## src/rtl/serial_frame_pkg.sv

```systemverilog
// Shared definitions for the framed serial receiver.
//   rx_state_t      : receiver FSM states
//   clk_cnt_width() : width of the bit-timing divider counter
//   bit_cnt_width() : width of the received-bit counter
package serial_frame_pkg;

    typedef enum logic [2:0] {
        IDLE   = 3'd0,
        START  = 3'd1,
        DATA   = 3'd2,
        PARITY = 3'd3,
        STOP   = 3'd4
    } rx_state_t;

    // Divider counts CLKS_PER_BIT-1 down to 0; at least one bit wide.
    function automatic int clk_cnt_width(input int clks_per_bit);
        return (clks_per_bit > 2) ? $clog2(clks_per_bit) : 1;
    endfunction

    // Bit counter runs 0..WIDTH, so it needs one extra code point.
    function automatic int bit_cnt_width(input int width);
        return $clog2(width + 1);
    endfunction

endpackage

```

## src/rtl/serial_frame_rx_ctrl_shift_reg_en.sv

```systemverilog
// shift_reg_en: WIDTH-bit serial-in / parallel-out register.
//   clk : clock, rising edge
//   clr : synchronous active-high clear (wins over en)
//   en  : shift enable; new bit enters at the LSB, MSB falls out
//   sin : serial input bit
//   q   : parallel contents
module shift_reg_en
    import serial_frame_pkg::*;
#(
    parameter int WIDTH = 8
) (
    input  logic             clk,
    input  logic             clr,
    input  logic             en,
    input  logic             sin,
    output logic [WIDTH-1:0] q
);

    logic [WIDTH-1:0] q_q;
    logic [WIDTH-1:0] q_d;

    always_comb begin
        q_d = q_q;
        if (clr) begin
            q_d = '0;
        end else if (en) begin
            q_d = {q_q[WIDTH-2:0], sin};
        end
    end

    always_ff @(posedge clk) begin
        q_q <= q_d;
    end

    assign q = q_q;

endmodule

```

## src/rtl/serial_frame_rx_ctrl.sv

```systemverilog
// serial_frame_rx_ctrl: receives frames of
//   start(0), WIDTH data bits MSB first, [even parity], stop(1)
// and presents each good word through a one-entry valid/ready buffer.
//   Clk, Rst     : clock and synchronous active-high reset
//   Serial_In    : idle-high serial line, already in the Clk domain
//   Data_Out     : buffered word
//   Data_Valid   : buffer holds an unconsumed word
//   Data_Ready   : consumer accepts the word
//   Frame_Err    : one-cycle pulse on bad stop bit or parity mismatch
//   Overrun      : one-cycle pulse when a good frame finds the buffer full
//   Busy         : receiver is inside a frame (state != IDLE)
//   dbg_state    : current FSM state, for observation only
//
// Handshake: a word transfers on every rising edge where Data_Valid and
// Data_Ready are both 1. Data_Out is held constant while Data_Valid is 1
// and no transfer has happened. A new word may be loaded on the same edge
// the old one transfers, so Data_Valid stays high with no bubble.
module serial_frame_rx_ctrl
    import serial_frame_pkg::*;
#(
    parameter int WIDTH        = 8,
    parameter int CLKS_PER_BIT = 4,
    parameter int PARITY_EN    = 1
) (
    input  logic             Clk,
    input  logic             Rst,
    input  logic             Serial_In,
    output logic [WIDTH-1:0] Data_Out,
    output logic             Data_Valid,
    input  logic             Data_Ready,
    output logic             Frame_Err,
    output logic             Overrun,
    output logic             Busy,
    output logic [2:0]       dbg_state
);

    localparam int CNT_W = clk_cnt_width(CLKS_PER_BIT);
    localparam int BIT_W = bit_cnt_width(WIDTH);

    // Half-bit load centres later samples in the middle of each bit.
    localparam logic [CNT_W-1:0] HALF_RELOAD = CNT_W'(CLKS_PER_BIT / 2 - 1);
    localparam logic [CNT_W-1:0] FULL_RELOAD = CNT_W'(CLKS_PER_BIT - 1);
    localparam logic [BIT_W-1:0] LAST_BIT    = BIT_W'(WIDTH - 1);

    rx_state_t        state_q,   state_d;
    logic [CNT_W-1:0] cnt_q,     cnt_d;
    logic [BIT_W-1:0] bit_cnt_q, bit_cnt_d;
    logic             par_err_q, par_err_d;
    logic [WIDTH-1:0] data_q,    data_d;
    logic             valid_q,   valid_d;
    logic             ferr_q,    ferr_d;
    logic             ovr_q,     ovr_d;

    logic             shift_en;
    logic             shreg_clr;
    logic [WIDTH-1:0] shreg;
    logic             expired;

    shift_reg_en #(
        .WIDTH (WIDTH)
    ) u_shreg (
        .clk (Clk),
        .clr (Rst | shreg_clr),
        .en  (shift_en),
        .sin (Serial_In),
        .q   (shreg)
    );

    assign expired = (cnt_q == '0);

    always_comb begin
        state_d   = state_q;
        cnt_d     = cnt_q;
        bit_cnt_d = bit_cnt_q;
        par_err_d = par_err_q;
        data_d    = data_q;
        valid_d   = valid_q;
        ferr_d    = 1'b0;
        ovr_d     = 1'b0;
        shift_en  = 1'b0;
        shreg_clr = 1'b0;

        // Consumer transfer; a load below may immediately refill the buffer.
        if (valid_q && Data_Ready) begin
            valid_d = 1'b0;
        end

        case (state_q)
            IDLE: begin
                if (!Serial_In) begin
                    cnt_d   = HALF_RELOAD;
                    state_d = START;
                end
            end
            START: begin
                if (!expired) begin
                    cnt_d = cnt_q - 1'b1;
                end else if (Serial_In) begin
                    // Line went back high before mid-bit: treat as noise.
                    state_d = IDLE;
                end else begin
                    cnt_d     = FULL_RELOAD;
                    bit_cnt_d = '0;
                    par_err_d = 1'b0;
                    shreg_clr = 1'b1;
                    state_d   = DATA;
                end
            end
            DATA: begin
                if (!expired) begin
                    cnt_d = cnt_q - 1'b1;
                end else begin
                    shift_en  = 1'b1;
                    bit_cnt_d = bit_cnt_q + 1'b1;
                    cnt_d     = FULL_RELOAD;
                    if (bit_cnt_q == LAST_BIT) begin
                        state_d = (PARITY_EN != 0) ? PARITY : STOP;
                    end
                end
            end
            PARITY: begin
                if (!expired) begin
                    cnt_d = cnt_q - 1'b1;
                end else begin
                    par_err_d = (^shreg) ^ Serial_In;
                    cnt_d     = FULL_RELOAD;
                    state_d   = STOP;
                end
            end
            STOP: begin
                if (!expired) begin
                    cnt_d = cnt_q - 1'b1;
                end else begin
                    state_d = IDLE;
                    if (!Serial_In || par_err_q) begin
                        ferr_d = 1'b1;
                    end else if (!valid_q || Data_Ready) begin
                        data_d  = shreg;
                        valid_d = 1'b1;
                    end else begin
                        ovr_d = 1'b1;
                    end
                end
            end
            default: begin
                state_d = IDLE;
            end
        endcase
    end

    always_ff @(posedge Clk) begin
        if (Rst) begin
            state_q   <= IDLE;
            cnt_q     <= '0;
            bit_cnt_q <= '0;
            par_err_q <= 1'b0;
            data_q    <= '0;
            valid_q   <= 1'b0;
            ferr_q    <= 1'b0;
            ovr_q     <= 1'b0;
        end else begin
            state_q   <= state_d;
            cnt_q     <= cnt_d;
            bit_cnt_q <= bit_cnt_d;
            par_err_q <= par_err_d;
            data_q    <= data_d;
            valid_q   <= valid_d;
            ferr_q    <= ferr_d;
            ovr_q     <= ovr_d;
        end
    end

    assign Data_Out   = data_q;
    assign Data_Valid = valid_q;
    assign Frame_Err  = ferr_q;
    assign Overrun    = ovr_q;
    assign Busy       = (state_q != IDLE);
    assign dbg_state  = state_q;

endmodule
```

## config.mk

```make
export PLATFORM = asap7
export DESIGN_NAME = serial_frame_rx_ctrl
export DESIGN_NICKNAME = d
export VERILOG_FILES = /design/src/rtl/serial_frame_pkg.sv /design/src/rtl/serial_frame_rx_ctrl_shift_reg_en.sv /design/src/rtl/serial_frame_rx_ctrl.sv
export SDC_FILE = /design/constraint.sdc
export NUM_CORES = 1
export LEC_CHECK = 0
export CAP_MARGIN = 5
export CORE_MARGIN = 1
export CORE_UTILIZATION = 56
export CORNER = TC
export CTS_CLUSTER_DIAMETER = 5
export DETAILED_ROUTE_END_ITERATION = 8
export DONT_BUFFER_PORTS = 1
export PLACE_DENSITY = 0.74
export SLEW_MARGIN = 20
export SYNTH_ARGS = -nofsm -noshare
export SYNTH_HDL_FRONTEND = slang
export SYNTH_HIERARCHICAL = 1
export SYNTH_MINIMUM_KEEP_SIZE = 0
export SYNTH_SLANG_ARGS = --single-unit
```

## constraint.sdc

```tcl
# times in ps, capacitances in fF
create_clock -name Clk -period 250 [get_ports Clk]
set_input_delay 37.5 -clock Clk [delete_from_list [all_inputs] [get_ports Clk]]
set_output_delay 37.5 -clock Clk [all_outputs]
set_load 2 [all_outputs]
```

==> flow_summary_export.csv, run 1 <==
group,metric,value,unit
run_status,outcome,"complete, no violations",
critical_path,cpMaxStageDelayCell,"DFFHQNx1",
cts,insertion_delay,51,ps
yosys,ys_warn_count,33,
finish,area_growth_syn_to_layout,11.8,%
global_routing,grt_pass1_vias,1383,
yosys,yosys.cell_count.top_type,"DFFHQNx1",
cts,cts_sinks,29,
cts,path_clk_slew,28,ps
critical_path,worstPathArrival,282,ps
routing,vias,1476,
yosys,ys_seq_area_frac,0.385,
cts,cts-root-buf,"BUFx2",
min_path,hold_path.class,"input port to flip-flop",
cts,cts_resized,0,
yosys,synth_flop_cell,"DFFHQNx1",
global_routing,grt-ovfl-total,0,
critical_path,worstPathMaxFanout,5,
timing,rsz0062_at_grt,"false",
power_and_ir_drop,p_int,0.237,mW
timing,whs,6.05,ps
cts,htree_levels,2,
yosys,avgSynthCellArea,0.127,um^2
floorplanning,initial_core_util,0.596,
yosys,synth_commonest_cells,"DFFHQNx1, INVx1, NAND2x1",
finish,fillers,183,
global_routing,grt.total_usage,0.0691,
finish,nets,193,
power_and_ir_drop,comb_power_share,0.299,
routing,drt-pass1-iter-count,2,
finish,drive_gt1_frac,0.332,
power_and_ir_drop,clkPwrFrac,0.238,
finish,antenna_cells,0,
finish,seqCellArea,8.46,um^2
routing,drc,0,
timing,worst_pin_slew,74.1,ps
critical_path,start_kind,"flip-flop",
placed_design,numPortBuffers,0,
power_and_ir_drop,power_density,14000,nW/um^2
yosys,synthCells,173,
power_and_ir_drop,switching_share,0.315,
yosys,yosys.area_share.xor_xnor,0.0663,
floorplanning,top_level_ports,19,
floorplanning,coreArea,36.9,um^2
global_routing,grt_max_degree,17,
floorplanning,dieArea,68.3,um^2
critical_path,slowest_delay,74,ps
yosys,async_reset_ff_frac,0,
cts,tritoncts,"done",
placed_design,gp_congestion,0.477,
critical_path,rrSetupSlack,6,ps
critical_path,path_buf_inv,1,
routing,ant_nets,0,
routing,wl_per_cell,1.53,um
yosys,yosys.area_share.simple,0.230,
power_and_ir_drop,p_leak,22.7,nW
power_and_ir_drop,p_sw,0.109,mW
timing,layout_min_cycle_time,244,ps
routing,drt_wl_total,358,um
floorplanning,die_x,8.27,um
yosys,yosys.area.top_type,"DFFHQNx1",
timing,fmax,4.10,GHz
yosys,syn_area,22.0,um^2
floorplanning,dieHeight,8.27,um
routing,viasPerCell,6.31,
timing,finalCritPeriodShare,0.977,
yosys,synthAdderAreaFrac,0,
critical_path,cp-end-kind,"flip-flop",
cts,clock_path_buffers,2,
finish,multi_input_area,11.2,um^2
yosys,yosysUniqueCellTypes,26,
timing,finalHoldViolCount,0,
timing,finalSetupViolCount,0,
global_routing,grt_pass1_wl,591,um
run,drv_cap,0,
yosys,syn_nets,177,
yosys,ys_ff_latch,29,
critical_path,crit_chain,"INVx1, OR3x1, OR5x1, OA211x2, NOR2x1",
critical_path,critPathKind,"flip-flop to flip-flop",
floorplanning,rows,22,
placed_design,place_hpwl,263,um
critical_path,critical_path_required,288,ps
critical_path,cp_top_family,"simple AND/OR/NAND/NOR gates",
yosys,synth_area_leaders,"DFFHQNx1, NAND2x1, OA211x2, INVx1, AO21x1",
finish,post-route-util,0.666,
routing,drt_iter0_markers,48,
yosys,synth_top_area_share,0.385,
yosys,synth_comb_area_leader,"simple AND/OR/NAND/NOR gates",
power_and_ir_drop,power.share.sequential,0.463,
timing,slew_headroom,0.768,
yosys,synth_compound_area_frac,0.212,
timing,fin_skew,4.45,ps
cts,cts_buffers,5,
timing,maxSlewViolCount,0,
power_and_ir_drop,irDropWorstVdd,0.00443,V
-- final timing paths --
path | startpoint | endpoint | cells past startpoint
worst max-delay path | cnt_q[1] | bit_cnt_q[2] | 5
worst min-delay path | Serial_In | Frame_Err | 3
worst max register to register | cnt_q[1] | bit_cnt_q[2] | 5
worst min register to register | par_err_q | par_err_q | 2
-- cell type report --
cell class / instances / area share
Inverter: 30 / 0.0546
Clock inverter: 1 / 0.00297
Multi-Input combinational cell: 105 / 0.457
Sequential cell: 29 / 0.344
Tap cell: 44 / 0.0522
Timing Repair Buffer: 18 / 0.0670
Clock buffer: 7 / 0.0225
-- cells in the final DEF, fill, tap and decap left out, drive strengths merged --
cell type | netlist | final
BUF | 9 | 25
AND2 | 3 | 3
XOR2 | 2 | 2
OR2 | 1 | 1
OR5 | 1 | 1
AND5 | 1 | 1
OR4 | 1 | 1
INV | 30 | 31
OAI22 | 1 | 1
AOI21 | 4 | 4
AND3 | 3 | 3
OAI21 | 1 | 1
OA21 | 3 | 3
AOI211 | 2 | 2
NOR2 | 6 | 6
AO21 | 12 | 12
AND4 | 2 | 2
DFFHQN | 29 | 29
XNOR2 | 7 | 7
OR3 | 10 | 10
NAND2 | 26 | 26
OA211 | 19 | 19
-- flip-flops by register name (all words and copies together), names as in the netlist --
register	flops
u_shreg/q	8
Data_Out	8
bit_cnt_q	4
Overrun	1
dbg_state	3
Data_Valid	1
Frame_Err	1
cnt_q	2
par_err_q	1
-- through the flow --
step	TNS, ps	setup WS [ps]	total power [mW]	instance area [um^2]	cells
after floorplan	-10.3	-5.14	0.254	22.0	173
after global placement	0	10.5	0.264	23.6	222
after detailed placement	0	7.89	0.266	23.6	222
after CTS	0	7.42	0.344	24.4	232
after global routing	0	0.486	0.354	24.6	234
final	0	5.81	0.345	24.6	234
-- routing by layer --
metal	vias to the layer above	routed length (um)	track usage
M6	0	0	0
M5	0	9	0.0258
M1	598	-	-
M3	73	162	0.127
M7	-	0	0
M4	14	31	0.0326
M2	791	154	0.154
-- worst reg2reg max path, stage delays in order, from the launching register on --
cell and delay [ps]:
DFFHQNx1 74, INVx1 24, OR3x1 36, OR5x1 47, OA211x2 39, NOR2x1 11
-- logic make-up (layout without fill, tap and decap cells) --
kind of cell / count (synthesis) / count (layout)
AOI/OAI and AO/OA: 42 / 42
xor gates and xnor gates: 9 / 9
DFF: 29 / 29
buffers and inverters: 39 / 56
and+or+nand+nor: 54 / 54
-- power by group through the flow --
| stage | sequential [mW] | clock, mW | combinational, mW |
|---|---|---|---|
| 2_1_floorplan | 0.164 | 0 | 0.0903 |
| 3_3_place_gp | 0.166 | 0 | 0.0984 |
| 3_5_place_dp | 0.166 | 0 | 0.0995 |
| 4_1_cts | 0.160 | 0.0828 | 0.101 |
| 5_1_grt | 0.161 | 0.0865 | 0.107 |
| 6_report | 0.160 | 0.0822 | 0.103 |
-- repair_timing --
action,4_1_cts,5_1_grt
setup buffers,0,1
endpoints found under the hold margin,9,1
hold buffers,2,1
endpoints found under the setup margin,0,2
Note: power is estimated with default switching activity, not from simulation.
==> inputs of run 2 (changes only) <==
--- a/config.mk
+++ b/config.mk
@@ -5,6 +5,7 @@
 export SDC_FILE = /design/constraint.sdc
 export NUM_CORES = 1
 export LEC_CHECK = 0
+export ABC_AREA = 1
 export CAP_MARGIN = 5
 export CORE_MARGIN = 1
 export CORE_UTILIZATION = 56
==> flow_summary_export.csv, run 2 <==
group,metric,value,unit
critical_path,cp.depth,3,
placed_design,place_hpwl,303,um
routing,ant_nets,0,
yosys,syn_area,25.0,um^2
finish,area_growth_syn_to_layout,8.97,%
finish,final_area,27.3,um^2
timing,fmax,4.16,GHz
critical_path,rr_worst_depth,5,
routing,drt-pass1-iter-count,3,
timing,rsz0062_at_grt,"false",
critical_path,r2r-start,"dbg_state[2]",
critical_path,cp_top_family,"flip-flops",
placed_design,gp_congestion,0.494,
yosys,yosys.area.top_type,"DFFHQNx1",
timing,slew_headroom,0.741,
routing,drt_wl_total,391,um
routing,viasPerCell,6.12,
cts,insertion_delay,50,ps
floorplanning,initial_core_util,0.582,
yosys,synth_flop_cell,"DFFHQNx1",
global_routing,grt-ovfl-total,0,
routing,drt_iter0_markers,19,
yosys,synth_area_leaders,"DFFHQNx1, AOI21x1, AO21x1, NOR2x2, OAI21x1",
routing,wl_per_cell,1.48,um
critical_path,rrSetupSlack,11,ps
floorplanning,dieArea,75.4,um^2
yosys,synth_commonest_cells,"DFFHQNx1, INVx1, AO21x1",
timing,layout_min_cycle_time,240,ps
power_and_ir_drop,irDropWorstVdd,0.00259,V
yosys,synth_top_area_share,0.338,
critical_path,worstPathArrival,203,ps
yosys,ys_ff_latch,29,
critical_path,start_kind,"flip-flop",
timing,finalHoldViolCount,0,
timing,finalSetupTns,0,ps
critical_path,slowest_delay,72,ps
cts,cts_setup_buffers,0,
yosys,syn_nets,208,
timing,finalCritPeriodShare,0.961,
yosys,yosys.cell_count.top_type,"DFFHQNx1",
timing,finalSetupViolCount,0,
yosys,ys_seq_area_frac,0.338,
routing,vias,1616,
min_path,hold_depth,3,
cts,path_clk_slew,29,ps
global_routing,grt.total_usage,0.0687,
power_and_ir_drop,power_density,13700,nW/um^2
placed_design,place_ws,7.78,ps
yosys,async_reset_ff_frac,0,
run,drv_cap,0,
floorplanning,dieHeight,8.69,um
floorplanning,top_level_ports,19,
min_path,hold_path_end,"u_shreg/q[0]",
finish,final_common_cell,"DFFHQNx1",
placed_design,placed_cell_area,26.5,um^2
placed_design,numPortBuffers,0,
cts,clock_path_buffers,2,
finish,antenna_cells,0,
timing,worst_pin_slew,82.9,ps
global_routing,grt_pass1_vias,1612,
critical_path,critical_path_required,213,ps
min_path,hold_path.class,"input port to flip-flop",
routing,drc,0,
cts,cts_buffers,5,
cts,cts-root-buf,"BUFx2",
cts,cts_sinks,29,
yosys,avgSynthCellArea,0.123,um^2
routing,routed-wl-m4,31,um
power_and_ir_drop,p_leak,26.6,nW
critical_path,crit_chain,"NAND2x1, NOR2x1, INVx2",
timing,whs,11.5,ps
timing,fin_ws,9.77,ps
critical_path,cp-end-kind,"primary output",
global_routing,grt_max_degree,17,
finish,final_cell_mix,"DFFHQNx1, INVx1, AO21x1, NAND2x1, AOI21x1",
floorplanning,die_x,8.69,um
critical_path,regToRegEndpoint,"dbg_state[1]",
critical_path,critPathKind,"flip-flop to primary output",
critical_path,path_buf_inv,1,
yosys,synthCells,204,
routing,wl_m3,208,um
finish,nets,219,
floorplanning,rows,24,
cts,htree_levels,2,
critical_path,cpMaxStageDelayCell,"DFFHQNx1",
global_routing,grt_pass1_wl,662,um
min_path,min_from,"Serial_In",
timing,fin_skew,4.58,ps
run_status,outcome,"complete, no violations",
yosys,yosysUniqueCellTypes,26,
floorplanning,coreArea,43.0,um^2
critical_path,worstPathMaxFanout,5,
cts,tritoncts,"done",
finish,drive_gt1_frac,0.366,
routing,wirelength_m2,133,um
timing,maxSlewViolCount,0,
yosys,ys_warn_count,33,
## run 2: cell types whose count changed after synthesis, moves of 9 or more
cell / previous run / this run
OA211x2: 19 / 0
NOR2x2: 0 / 9
AND2x2: 2 / 11
OAI21x1: 1 / 10
NAND2x1: 26 / 13
OR4x1: 1 / 10
## run 2: through the flow
step                total power [mW]  std cells   util
global placement               0.295        254  0.616
CTS                            0.376        264  0.633
floorplan                      0.284        204      -
global route                   0.386        264  0.634
detailed placement             0.298        254  0.616
finish                         0.374        264  0.634
## run 2: power breakdown
part	internal [mW]	switching (mW)	total, mW
Sequential	0.152	0.00870	0.161
Clock	0.0331	0.0476	0.0807
Combinational	0.0553	0.0774	0.133
Total	0.240	0.134	0.374
## run 2: kinds of logic (layout without fill, tap and decap cells)
group,count (synthesis),after routing,share of synthesized area
AOI/OAI and AO/OA,43,43,0.182
buffers and inverters,45,57,0.108
DFF,29,29,0.338
xor gates and xnor gates,8,8,0.0513
and+or+nand+nor,79,79,0.320
## run 2: how the worst max path moves through the flow
stage / start / to / slack, ps
2_1_floorplan: cnt_q[0] / Data_Out[0] / 7
3_3_place_gp: dbg_state[0] / dbg_state[1] / 14
3_5_place_dp: dbg_state[0] / dbg_state[1] / 8
4_1_cts: dbg_state[0] / Busy / 5
5_1_grt: dbg_state[1] / Busy / 2
6_report: dbg_state[0] / Busy / 10
## run 2: repair_timing
item / 4_1_cts / 5_1_grt
hold endpoints to repair: 10 / 0
gates resized for setup: 0 / 1
hold buffers: 2 / 0
setup endpoints to repair: 0 / 1
## run 2: per-layer routing
metal	vias up	GRT usage	part of all wire
M2	852	0.121	0.34
M1	675	-	-
M3	74	0.151	0.53
M4	15	0.0286	0.079
M5	0	0.0328	0.046
M7	-	0	0
M6	0	0	0
## run 2: area by class of cell
cell class	instances	area, um^2
clock inverters	1	0.0729
fillers	228	15.8
inverters	39	2.01
multi-input cells	130	13.9
flip-flops and latches	29	8.47
well taps	48	1.40
clock buffers	7	0.554
repair buffers	10	0.904
## run 2: worst reg2reg max path, stage by stage (launching register included)
cell	delay (ps)
DFFHQNx2	79
INVx2	23
NOR2x1	28
OR3x1	51
AO21x1	34
AOI21x1	12
==> inputs of run 3 (changes only) <==
--- a/config.mk
+++ b/config.mk
@@ -8,12 +8,12 @@
 export ABC_AREA = 1
 export CAP_MARGIN = 5
 export CORE_MARGIN = 1
-export CORE_UTILIZATION = 56
+export CORE_UTILIZATION = 62
 export CORNER = TC
 export CTS_CLUSTER_DIAMETER = 5
 export DETAILED_ROUTE_END_ITERATION = 8
 export DONT_BUFFER_PORTS = 1
-export PLACE_DENSITY = 0.74
+export PLACE_DENSITY = 0.77
 export SLEW_MARGIN = 20
 export SYNTH_ARGS = -nofsm -noshare
 export SYNTH_HDL_FRONTEND = slang
==> constraint.sdc (replaced) <==
# times in ps, capacitances in fF
create_clock -name Clk -period 265 [get_ports Clk]
set_input_delay 39.75 -clock Clk [delete_from_list [all_inputs] [get_ports Clk]]
set_output_delay 39.75 -clock Clk [all_outputs]
set_load 2 [all_outputs]
==> flow_summary_export.csv, run 3 (synthesis gave the netlist of run 2 again) <==
group,metric,value,unit
critical_path,r2r-start,"dbg_state[0]",
power_and_ir_drop,power_density,13600,nW/um^2
timing,slew_headroom,0.754,
critical_path,cp-end-kind,"flip-flop",
timing,rsz0062_at_grt,"false",
critical_path,start_kind,"flip-flop",
cts,clock_path_buffers,2,
timing,fin_skew,5.00,ps
power_and_ir_drop,p_leak,26.3,nW
routing,wl_per_cell,1.40,um
min_path,min_from,"Rst",
floorplanning,initial_core_util,0.638,
routing,viasPerCell,5.86,
power_and_ir_drop,power.share.sequential,0.414,
critical_path,crit_chain,"INVx2, AND3x1, AND3x1, OR2x2, INVx2, OAI21x1, NOR2x2",
placed_design,dp_cells,249,
cts,insertion_delay,50,ps
timing,maxSlewViolCount,0,
finish,area_growth_syn_to_layout,8.33,%
cts,cts_sinks,29,
finish,final_area,27.1,um^2
routing,drc,0,
routing,ant_nets,0,
critical_path,cp_top_family,"simple AND/OR/NAND/NOR gates",
routing,wl_m3,186,um
global_routing,grt-ovfl-total,0,
floorplanning,dieArea,69.8,um^2
floorplanning,top_level_ports,19,
floorplanning,die_x,8.35,um
finish,fin_cells,259,
power_and_ir_drop,switching_share,0.341,
timing,finalHoldViolCount,0,
placed_design,place_hpwl,294,um
routing,drt_iter0_markers,24,
critical_path,worstPathMaxFanout,8,
routing,vias,1517,
critical_path,critical_path_required,311,ps
routing,drt-pass1-iter-count,3,
timing,finalCritPeriodShare,0.954,
cts,cts-root-buf,"BUFx2",
run,drv_cap,0,
finish,final_common_cell,"DFFHQNx1",
global_routing,grt_pass1_vias,1520,
power_and_ir_drop,comb_power_share,0.333,
power_and_ir_drop,p_int,0.242,mW
cts,cts_resized,0,
floorplanning,rows,23,
global_routing,grt_max_degree,17,
routing,wirelength_m2,143,um
power_and_ir_drop,clkPwrFrac,0.253,
global_routing,grt.total_usage,0.0693,
critical_path,path_buf_inv,2,
finish,final_cell_mix,"DFFHQNx1, INVx1, AO21x1, NAND2x1, AOI21x1",
finish,antenna_cells,0,
finish,drive_gt1_frac,0.352,
run_status,outcome,"complete, no violations",
timing,worst_pin_slew,78.8,ps
finish,post-route-util,0.691,
cts,cts_buffers,5,
critical_path,critPathKind,"flip-flop to flip-flop",
power_and_ir_drop,p_sw,0.125,mW
critical_path,worstPathArrival,299,ps
critical_path,cpMaxStageDelayCell,"DFFHQNx1",
critical_path,slowest_delay,74,ps
routing,drt_wl_total,362,um
timing,finalSetupTns,0,ps
routing,routed-wl-m4,22,um
floorplanning,dieHeight,8.35,um
finish,fillers,221,
cts,tritoncts,"done",
critical_path,startpoint,"dbg_state[0]",
finish,nets,216,
timing,layout_min_cycle_time,253,ps
placed_design,gp_congestion,0.515,
timing,whs,13.4,ps
placed_design,placed_cell_area,26.2,um^2
min_path,hold_path.class,"input port to flip-flop",
floorplanning,coreArea,39.2,um^2
timing,finalSetupViolCount,0,
cts,path_clk_slew,30,ps
power_and_ir_drop,irDropWorstVdd,0.00402,V
timing,fmax,3.96,GHz
cts,htree_levels,2,
global_routing,grt_pass1_wl,619,um
placed_design,numPortBuffers,0,
==> run 3: per-stage QoR <==
stage | power (mW) | setup slack [ps]
finish | 0.368 | 12.2
global route | 0.377 | 6.25
CTS | 0.369 | 15.5
detailed placement | 0.279 | 19.8
global placement | 0.276 | 22.3
floorplan | 0.268 | 21.5
==> run 3: layout make-up <==
type | instances | area [um^2] | share of cell area
multi-input cells | 130 | 13.9 | 0.511
flip-flops and latches | 29 | 8.46 | 0.312
inverters | 39 | 2.01 | 0.0742
well taps | 46 | 1.34 | 0.0495
clock buffers | 8 | 0.802 | 0.0296
repair buffers | 7 | 0.642 | 0.0237
==> run 3: metal layers <==
layer / vias up / part of all wire / GRT usage
M4: 11 / 0.061 / 0.0284
M1: 669 / - / -
M3: 37 / 0.51 / 0.150
M5: 0 / 0.025 / 0.0197
M6: 0 / 0 / 0
M2: 800 / 0.40 / 0.138
M7: - / 0 / 0
==> run 3: worst paths after layout <==
check	cells past startpoint	slack [ps]	endpoint
min reg2reg	1	55	bit_cnt_q[1]
max	7	12	u_shreg/q[7]
max reg2reg	7	12	u_shreg/q[7]
min	2	13	dbg_state[0]
==> run 3: power by group through the flow <==
stage          combinational [mW]  sequential [mW]  clock, mW
3_3_place_gp                0.118            0.158          0
6_report                    0.122            0.152     0.0931
3_5_place_dp                0.121            0.158          0
4_1_cts                     0.123            0.152     0.0940
2_1_floorplan               0.110            0.158          0
5_1_grt                     0.127            0.153     0.0974
==> run 3: repair_timing <==
item,CTS,global route
hold buffers,2,0
setup buffers,0,0
hold endpoints to repair,10,0
==> run 3: worst reg2reg max path: stages, from the launching register on <==
cell	delay (ps)
DFFHQNx1	74
INVx2	17
AND3x1	34
AND3x1	41
OR2x2	28
INVx2	22
OAI21x1	20
NOR2x2	12
